`src/rtl/user_input_conditioner.sv`:
```
// user_input_conditioner: per-channel synchronise, debounce and edge-to-pulse conditioning of raw user inputs.
// Ports:
//   CLK   - system clock
//   RST   - synchronous active-high reset
//   IN    - raw asynchronous inputs, one bit per channel
//   MODE  - shared edge select: 00 rising, 01 falling, 10 both, 11 none
//   EN    - output enable; debouncing continues while low
//   LEVEL - debounced registered level per channel
//   OUT   - one-cycle pulse per qualified debounced edge
// Optional: define USER_INPUT_REPEAT_EN to add auto-repeat pulses while the active level is held.
module user_input_conditioner #(
    parameter int N_CH            = 4,
    parameter int SYNC_STAGES     = 2,
    parameter int DEBOUNCE_CYCLES = 16,
    parameter int REPEAT_DELAY    = 1024,
    parameter int REPEAT_PERIOD   = 256
) (
    input  logic            CLK,
    input  logic            RST,
    input  logic [N_CH-1:0] IN,
    input  logic [1:0]      MODE,
    input  logic            EN,
    output logic [N_CH-1:0] LEVEL,
    output logic [N_CH-1:0] OUT
);
    localparam int CW = $clog2(DEBOUNCE_CYCLES + 1);
    typedef enum logic [1:0] {STABLE_LO, CHK_HI, STABLE_HI, CHK_LO} state_t;
    for (genvar c = 0; c < N_CH; c++) begin : g_ch
        logic [SYNC_STAGES-1:0] sync_q, sync_d;
        state_t                 state_q, state_d;
        logic [CW-1:0]          cnt_q, cnt_d, cnt_inc;
        logic                   level_q, level_d, out_q, out_d;
        logic                   hi_side, want, hit, qual, fire;
        // Counter is always 0 in the stable states, so STABLE_x and CHK_x share one increment path.
        always_comb begin
            sync_d  = {sync_q[SYNC_STAGES-2:0], IN[c]};
            hi_side = (state_q == STABLE_LO) || (state_q == CHK_HI);
            want    = hi_side ? sync_q[SYNC_STAGES-1] : ~sync_q[SYNC_STAGES-1];
            cnt_inc = cnt_q + CW'(1);
            hit     = want && (cnt_inc == CW'(DEBOUNCE_CYCLES));
            state_d = !want ? (hi_side ? STABLE_LO : STABLE_HI)
                    : hit   ? (hi_side ? STABLE_HI : STABLE_LO)
                    :         (hi_side ? CHK_HI : CHK_LO);
            cnt_d   = (want && !hit) ? cnt_inc : '0;
            level_d = hit ? hi_side : level_q;
            qual    = EN && ((level_d && !level_q && (MODE == 2'b00 || MODE == 2'b10))
                          || (!level_d && level_q && (MODE == 2'b01 || MODE == 2'b10)));
        end
`ifdef USER_INPUT_REPEAT_EN
        localparam int RW = $clog2((REPEAT_DELAY > REPEAT_PERIOD ? REPEAT_DELAY : REPEAT_PERIOD) + 1);
        logic [RW-1:0] rcnt_q, rcnt_d, rcnt_inc;
        logic          rep_q, rep_d, active;
        // Active level is 1 for MODE 00/10 and 0 for MODE 01; any level change restarts the timing.
        always_comb begin
            active   = EN && (MODE != 2'b11) && (level_q == (MODE != 2'b01)) && (level_d == level_q);
            rcnt_inc = rcnt_q + RW'(1);
            fire     = active && (rcnt_inc == (rep_q ? RW'(REPEAT_PERIOD) : RW'(REPEAT_DELAY)));
            rcnt_d   = (active && !fire) ? rcnt_inc : '0;
            rep_d    = active && (rep_q || fire);
        end
        always_ff @(posedge CLK) begin
            if (RST) begin
                rcnt_q <= '0;
                rep_q  <= 1'b0;
            end else begin
                rcnt_q <= rcnt_d;
                rep_q  <= rep_d;
            end
        end
`else
        logic unused_repeat;
        assign unused_repeat = ^{REPEAT_DELAY, REPEAT_PERIOD};
        assign fire = 1'b0;
`endif
        assign out_d = qual | fire;
        always_ff @(posedge CLK) begin
            if (RST) begin
                sync_q  <= '0;
                state_q <= STABLE_LO;
                cnt_q   <= '0;
                level_q <= 1'b0;
                out_q   <= 1'b0;
            end else begin
                sync_q  <= sync_d;
                state_q <= state_d;
                cnt_q   <= cnt_d;
                level_q <= level_d;
                out_q   <= out_d;
            end
        end
        assign LEVEL[c] = level_q;
        assign OUT[c]   = out_q;
    end
endmodule

```
`config.mk`:
```
export PLATFORM = ihp-sg13g2
export DESIGN_NAME = user_input_conditioner
export DESIGN_NICKNAME = d
export VERILOG_FILES = /design/src/rtl/user_input_conditioner.sv
export SDC_FILE = /design/constraint.sdc
export NUM_CORES = 1
export LEC_CHECK = 0
export BUFFER_PORTS_ARGS = -buffer_cell sg13g2_buf_4
export CAP_MARGIN = 20
export CORE_MARGIN = 20
export CORE_UTILIZATION = 40
export DETAILED_ROUTE_END_ITERATION = 16
export GPL_TIMING_DRIVEN = 1
export PLACE_DENSITY = 0.63
export SYNTH_ARGS = -nofsm -noshare
export SYNTH_HDL_FRONTEND = slang
export SYNTH_SLANG_ARGS = --single-unit
```
`constraint.sdc`:
```
create_clock -name CLK -period 0.8 [get_ports CLK]
set_clock_uncertainty 0.1 [all_clocks]
set_input_delay 0.16 -clock CLK [delete_from_list [all_inputs] [get_ports CLK]]
set_output_delay 0.16 -clock CLK [all_outputs]
set_load 0.1 [all_outputs]
```
# Word-level counts from Yosys, hierarchy flattened
# Index checks and enable logic that the tools add are counted.
# word_totals
regBits	44
word_cells	129
out_inout_bits	8
inputBits	9
# classes
eq_ne	10
n_reduce_logical	59
n_bitwise	8
n_addsub	4
muxes	28
# op_table
op	count
2-bit 2-to-1 mux	20
1-bit logical AND	28
5-bit by 1-bit adder with 5-bit output (second input constant)	4
5-bit == test (second input constant)	4
1-bit zero test	12
2-bit by 1-bit == test with 1-bit output (second input constant)	5
2-bit zero test	5
1-bit logical OR	10
1-bit 2-to-1 mux	8
1-bit NOT	8
2-bit OR reduction	4
2-bit == test (second input constant)	1

# Depth between registers and ports, before layout
# Gate-level depths: netlist (run 1).
# logic_depth
depth_word	10
depth_mapped	5
ltp_nobuf	3

# Worst setup path after synthesis (run 1)
# No wires, ideal clock.
# synth_timing
kind	register to register
from	register g_ch[1].cnt_q[0]
to	register g_ch[1].level_q
period_less_slack_ns	0.831
setup_slack_ns	-0.031
arrival_ns	0.611
path_stages_with_launch	4
required_time_ns	0.580
n_path_buf	0
path_cell_list	dfrbpq_1 -> nand4_1 -> or4_1 -> nand4_1
# synth_between
elab_chain_cells	4
# synth_rtl
item	line	text
start: declaration	31	logic [CW-1:0] cnt_q, cnt_d, cnt_inc;
start signal: assignment	86	cnt_q <= cnt_d;
5-bit by 1-bit adder with 5-bit output	39	cnt_inc = cnt_q + CW'(1);
5-bit == test	40	hit = want && (cnt_inc == CW'(DEBOUNCE_CYCLES));
1-bit logical AND	40	
1-bit 2-to-1 mux	45	level_d = hit ? hi_side : level_q;
end signal: assignment	87	level_q <= level_d;
end: declaration	32	logic level_q, level_d, out_q, out_d;
# No other way between the ends.
# A chain may end at the register's enable or synchronous reset.

# Worst setup path in the final report (run 1)
# layout_timing
from	register g_ch[2].cnt_q[0]
to	register g_ch[2].level_q
# layout_between
elab_chain_cells	4
# layout_rtl
item	line
start: declaration	31
start signal: assignment	86
5-bit by 1-bit adder with 5-bit output	39
5-bit == test	40
1-bit logical AND	40
1-bit 2-to-1 mux	45
end signal: assignment	87
end: declaration	32
# No other way between the ends.

==> results.json, run 1 <==
{
  "status": "complete, but fails checks",
  "violations": "negative setup slack",
  "r2r_cells": 3,
  "crit_start": "g_ch[2].cnt_q[0]",
  "grt_pass1_wl_um": 8870,
  "fin_ws_ns": -0.0432,
  "avgViaCountPerCell": 4.88,
  "syn_area_um2": 3460,
  "clock-sinks": 40,
  "grt_start_max_net_pins": 9,
  "initial_core_util": 0.429,
  "ios": 17,
  "yosysTopAreaCellShare": 0.567,
  "fill_cells": 420,
  "ant_nets": 0,
  "vdd_drop_max_mv": 7.56,
  "netlist_instances": 191,
  "end_kind": "register",
  "post_drt_wl_per_cell_um": 18.1,
  "cp-start-kind": "register",
  "rsz0062_at_grt": "true",
  "clkTransAtPathRegs_ns": 0.04,
  "cp-endpoint": "g_ch[2].level_q",
  "metal3_usage": 0.0613,
  "track_usage": 0.0455,
  "worstSetupPathType": "reg2reg",
  "drc": 0,
  "yosysUniqueCellTypes": 22,
  "die_area_um2": 17700,
  "tns_ns": -0.308,
  "gp_congestion": 0.475,
  "avgSynthCellArea_um2": 18.1,
  "maxCapViolCount": 0,
  "cts_buffer_depth": 2,
  "synthTopCellsByArea": "dfrbpq_1 57%, nor2b_1 4.5%, nor2_1 4.2%",
  "critPathArrivalTime_ns": 0.85,
  "ys_seq_elements": 40,
  "layout.nets": 322,
  "yosysWarnings": 1,
  "p_per_area_nw_per_um2": 886,
  "antennaDiodeCount": 0,
  "tapCellCount": 0,
  "insertion_delay_ns": 0.22,
  "top_usage_layer": "Metal2",
  "cts_tree": "built",
  "final_cell_mix": "45 x buf_1, 40 x tiehi, 30 x dfrbpq_2, 17 x nor2b_1, 17 x buf_4",
  "reg2reg_to": "g_ch[2].level_q",
  "grt_antenna_before_repair": 0,
  "reg2reg_slack_ns": -0.04,
  "dp_hpwl_um": 3800,
  "layout_commonest_cell": "buf_1",
  "syn2layout_area_growth_pct": 43.4,
  "htree_num_levels": 3,
  "drv_fanout": 0,
  "r2r-start": "g_ch[2].cnt_q[0]",
  "hold_class": "in2reg",
  "post-route-util": 0.615,
  "ys_seq_area_frac": 0.567,
  "crit_fanout": 4,
  "num_rows": 23,
  "max-slew-margin-rel": 0.933,
  "grt_use_metal4": 0,
  "grt_pass1_vias": 1526,
  "yosysTopAreaCell": "dfrbpq_1",
  "cellLeakagePower_nw": 228,
  "drt-pass1-iter-count": 4,
  "worstPathRequired_ns": 0.81,
  "port_buffers": 16,
  "cts_buffers": 9,
  "drv_slew": 0,
  "final-hold-violation-count": 0,
  "grt_use_metal2": 0.130,
  "overflow": 0,
  "clockRootBuffer": "buf_4",
  "worst_slew_pin_slew_ns": 0.168,
  "fmax_mhz": 1190,
  "die-height_um": 133,
  "setup_violations": 10,
  "timing.final.crit_share": 1.05,
  "min_period_ns": 0.843,
  "first_iter_violations": 98,
  "core_um2": 8050,
  "dieWidth_um": 133,
  "post_route_cells_drive_above_1_share": 0.302,
  "drt_wl_total_um": 5620,
  "vias": 1517
}
-- power by group --
| part | internal (W) | total, W | switching [W] |
|---|---|---|---|
| combinational | 0.000335 | 0.000678 | 0.000343 |
| clock | 0.000412 | 0.000841 | 0.000429 |
| sequential | 0.00282 | 0.00287 | 0.0000516 |
| total | 0.00357 | 0.00439 | 0.000824 |
-- flip-flops by register name (all words and copies together), names as in the netlist --
signal        cells
g_ch.sync_q       8
g_ch.level_q      4
g_ch.out_q        4
g_ch.state_q      4
g_ch.cnt_q       20
-- repair_timing --
item,in CTS,in global routing
gates resized for setup,32,46
hold buffers,5,0
setup endpoints to repair,31,39
setup buffers,13,7
hold endpoints to repair,5,0
pin swaps,23,22
-- synth_stat cells (all sizes together) --
library cell and count:
buf 12, nor2 20, inv 8, xor2 9, a21oi 8, nand2 8
and4 4, nand2b 8, xnor2 4, nand3 12, o21ai 8, a21o 4
nand4 12, or4 4, nor2b 17, tiehi 1, or3 4, nand3b 4
nor3 4, dfrbpq 40
-- worst min path at each step --
stage                       from                 to  slack (ns)  cells after the start
5_1_grt                      RST   g_ch[2].cnt_q[1]        0.10                      3
3_5_place_dp   g_ch[3].sync_q[0]  g_ch[3].sync_q[1]        0.15                      1
4_1_cts                      RST   g_ch[2].cnt_q[0]        0.09                      3
2_1_floorplan  g_ch[0].sync_q[0]  g_ch[0].sync_q[1]        0.15                      1
6_report                     RST   g_ch[2].cnt_q[1]        0.11                      3
3_3_place_gp   g_ch[3].sync_q[0]  g_ch[3].sync_q[1]        0.15                      1
-- metal layers --
layer / part of all wire / wire length [um] / vias to the layer above
Metal1: - / - / 888
Metal2: 0.61 / 3430 / 609
Metal3: 0.37 / 2070 / 20
Metal4: 0.022 / 122 / 0
Metal5: 0 / 0 / -
-- cell families after synthesis --
kind of cell           after synthesis  share of synthesized area
AND/OR/NAND/NOR                     97                      0.267
flip-flops                          40                      0.567
AO/OA/AOI/OAI                       20                     0.0567
buffers and inverters               20                     0.0525
XOR/XNOR                            13                     0.0546
other                                1                    0.00210
-- critical path, stage by stage (launching register included) --
cell and delay (ns):
dfrbpq_2 0.20, nand4_1 0.18, or4_1 0.20, nand4_1 0.04
-- layout make-up --
cell class              instances  area (um2)  share of cell area
repair buffers                 84        1080               0.218
flip-flops and latches         40        2010               0.406
multi-input cells             130        1400               0.282
inverters                       8        43.5             0.00879
tie cells                      40         290              0.0586
clock buffers                   9         131              0.0264
-- per-stage QoR --
step | power (W) | area [um2] | instances | hold slack (ns) | setup WS, ns
floorplan | 0.00322 | 3750 | 230 | 0.146 | -0.000835
global placement | 0.00333 | 4190 | 278 | 0.149 | -0.0420
detailed placement | 0.00334 | 4190 | 278 | 0.149 | -0.0693
CTS | 0.00443 | 4710 | 305 | 0.0906 | -0.0322
global route | 0.00454 | 4960 | 311 | 0.103 | -0.0899
finish | 0.00439 | 4960 | 311 | 0.113 | -0.0432
Note: power is estimated with default switching activity, not from simulation.
==> run 2: changes to the inputs <==
--- a/config.mk
+++ b/config.mk
@@ -11,7 +11,8 @@
 export CORE_UTILIZATION = 40
 export DETAILED_ROUTE_END_ITERATION = 16
 export GPL_TIMING_DRIVEN = 1
-export PLACE_DENSITY = 0.63
+export PLACE_DENSITY = 0.61
 export SYNTH_ARGS = -nofsm -noshare
 export SYNTH_HDL_FRONTEND = slang
 export SYNTH_SLANG_ARGS = --single-unit
+export TNS_END_PERCENT = 20
==> constraint.sdc (replaced) <==
create_clock -name CLK -period 0.86 [get_ports CLK]
set_clock_uncertainty 0.1 [all_clocks]
set_input_delay 0.172 -clock CLK [delete_from_list [all_inputs] [get_ports CLK]]
set_output_delay 0.172 -clock CLK [all_outputs]
set_load 0.01 [all_outputs]
==> results.json, run 2 (synthesis gave the netlist of run 1 again) <==
{
  "num_rows": 23,
  "fill_cells": 447,
  "regMostFlops": "g_ch.cnt_q",
  "clock-sinks": 40,
  "crit_fanout": 3,
  "die_area_um2": 17700,
  "holdPathStages": 3,
  "drt-pass1-iter-count": 4,
  "post_dp_cell_area_um2": 4100,
  "max-slew-margin-rel": 0.929,
  "insertion_delay_ns": 0.22,
  "largestRegisters": "g_ch.cnt_q: 20 flops, g_ch.sync_q: 8 flops",
  "syn2layout_area_growth_pct": 27.8,
  "vdd_drop_max_mv": 4.93,
  "worstPathRequired_ns": 0.86,
  "path_common_cell": "nand4_1",
  "vias": 1404,
  "hold_class": "in2reg",
  "p_total_w": 0.00373,
  "r2r-start": "g_ch[3].cnt_q[0]",
  "grt_pass1_wl_um": 7980,
  "critPathBufInv": 0,
  "drv_fanout": 0,
  "path_delay_family": "simple AND/OR/NAND/NOR gates",
  "gp_congestion": 0.481,
  "avgViaCountPerCell": 4.93,
  "cts_buffer_depth": 2,
  "pre_cts_slack_ns": -0.00634,
  "rsz0062_at_grt": "true",
  "post_drt_wl_per_cell_um": 16.3,
  "end_kind": "register",
  "largest_reg_flops": 20,
  "r2r_cells": 3,
  "track_usage": 0.0410,
  "grt_antenna_before_repair": 0,
  "slowest_delay_ns": 0.20,
  "hold_end": "g_ch[0].state_q[1]",
  "first_iter_violations": 44,
  "port_buffers": 16,
  "path_cells": "nand4_1, or4_1, nand4_1",
  "cts_buffers": 9,
  "die-height_um": 133,
  "drc": 0,
  "dp_hpwl_um": 3510,
  "cts_tree": "built",
  "p_per_area_nw_per_um2": 845,
  "final_cell_mix": "40 x tiehi, 34 x buf_1, 26 x dfrbpq_1, 22 x buf_4, 20 x nor2_1",
  "final-hold-violation-count": 0,
  "setup_violations": 0,
  "reg2reg_to": "g_ch[3].level_q",
  "fin_area_um2": 4420,
  "critPathArrivalTime_ns": 0.85,
  "worstSetupPathType": "reg2reg",
  "drv_slew": 0,
  "drt_wl_total_um": 4650,
  "grt_pass1_vias": 1497,
  "cellLeakagePower_nw": 249,
  "grt_start_max_net_pins": 9,
  "ant_nets": 0,
  "layout_commonest_cell": "tiehi",
  "timing.final.crit_share": 0.983,
  "core_um2": 8050,
  "htree_num_levels": 3,
  "cp-start-kind": "register",
  "worst_slew_pin_slew_ns": 0.178,
  "clockRootBuffer": "buf_4",
  "overflow": 0,
  "layout.nets": 296,
  "fmax_mhz": 1180,
  "fin_ws_ns": 0.0143,
  "antennaDiodeCount": 0,
  "dieWidth_um": 133,
  "tapCellCount": 0,
  "cp.depth": 3,
  "initial_core_util": 0.429,
  "crit_slowest_cell": "or4_1",
  "min_from": "RST",
  "maxCapViolCount": 0,
  "reg2reg_slack_ns": 0.01,
  "status": "finished, final reports clean",
  "post_route_cells_drive_above_1_share": 0.182,
  "min_period_ns": 0.846,
  "clkTransAtPathRegs_ns": 0.04,
  "ios": 17
}
-- run 2: cell count changes in the layout (fill, tap and decap cells not counted), moves of 2 or more --
cell	change
buf_8	-3
nor3_1	+2
buf_4	+5
buf_1	-11
nor3_2	-2
nor2_2	-8
dfrbpq_2	-16
buf_16	-6
buf_2	-10
dfrbpq_1	+16
nor2_1	+8
-- run 2: metal layers --
layer / routed length, um / GRT usage / up-vias
Metal3: 1990 / 0.0653 / 6
Metal2: 2590 / 0.104 / 571
Metal1: - / - / 827
Metal4: 70 / 0 / 0
Metal5: 0 / 0 / -
-- run 2: worst max-delay path by stage --
stage / startpoint / end
after floorplan: g_ch[1].cnt_q[0] / g_ch[1].level_q
after global placement: RST / g_ch[1].level_q
after detailed placement: MODE[0] / g_ch[1].out_q
after CTS: g_ch[3].cnt_q[2] / g_ch[3].level_q
after global routing: g_ch[3].cnt_q[0] / g_ch[3].state_q[1]
final: g_ch[3].cnt_q[0] / g_ch[3].level_q
-- run 2: layout make-up --
class                      instances  area, um2  share of cell area
clock buffer                       9        131              0.0296
inverter                           8       43.5             0.00986
multi-input combinational        130       1350               0.305
sequential                        40       1980               0.449
tie                               40        290              0.0657
timing repair buffer              58        622               0.141
-- run 2: where the power goes --
| part | switching, W | internal, W |
|---|---|---|
| registers | 0.0000634 | 0.00262 |
| logic | 0.000102 | 0.000173 |
| clock network | 0.000390 | 0.000383 |
| total | 0.000555 | 0.00318 |
-- run 2: through the flow --
step                      setup TNS (ns)  utilization  hold WS [ns]  std cells
after global placement           -0.0155        0.509         0.151        268
final                                  0        0.549        0.0842        285
after global routing              -0.148        0.549        0.0762        285
after floorplan                        0            -         0.146        230
after CTS                              0        0.534        0.0775        281
after detailed placement         -0.0173        0.509         0.151        268
-- run 2: repair_timing --
action / 4_1_cts / 5_1_grt
hold buffers: 4 / 0
hold endpoints to repair: 4 / 0
setup buffers: 0 / 4
endpoints found under the setup margin: 6 / 21
gates resized for setup: 4 / 23
pin swaps: 3 / 11
-- run 2: worst min-delay path, cell delays in order --
cell	delay, ns
buf_4	0.09
buf_8	0.08
a21oi_1	0.03
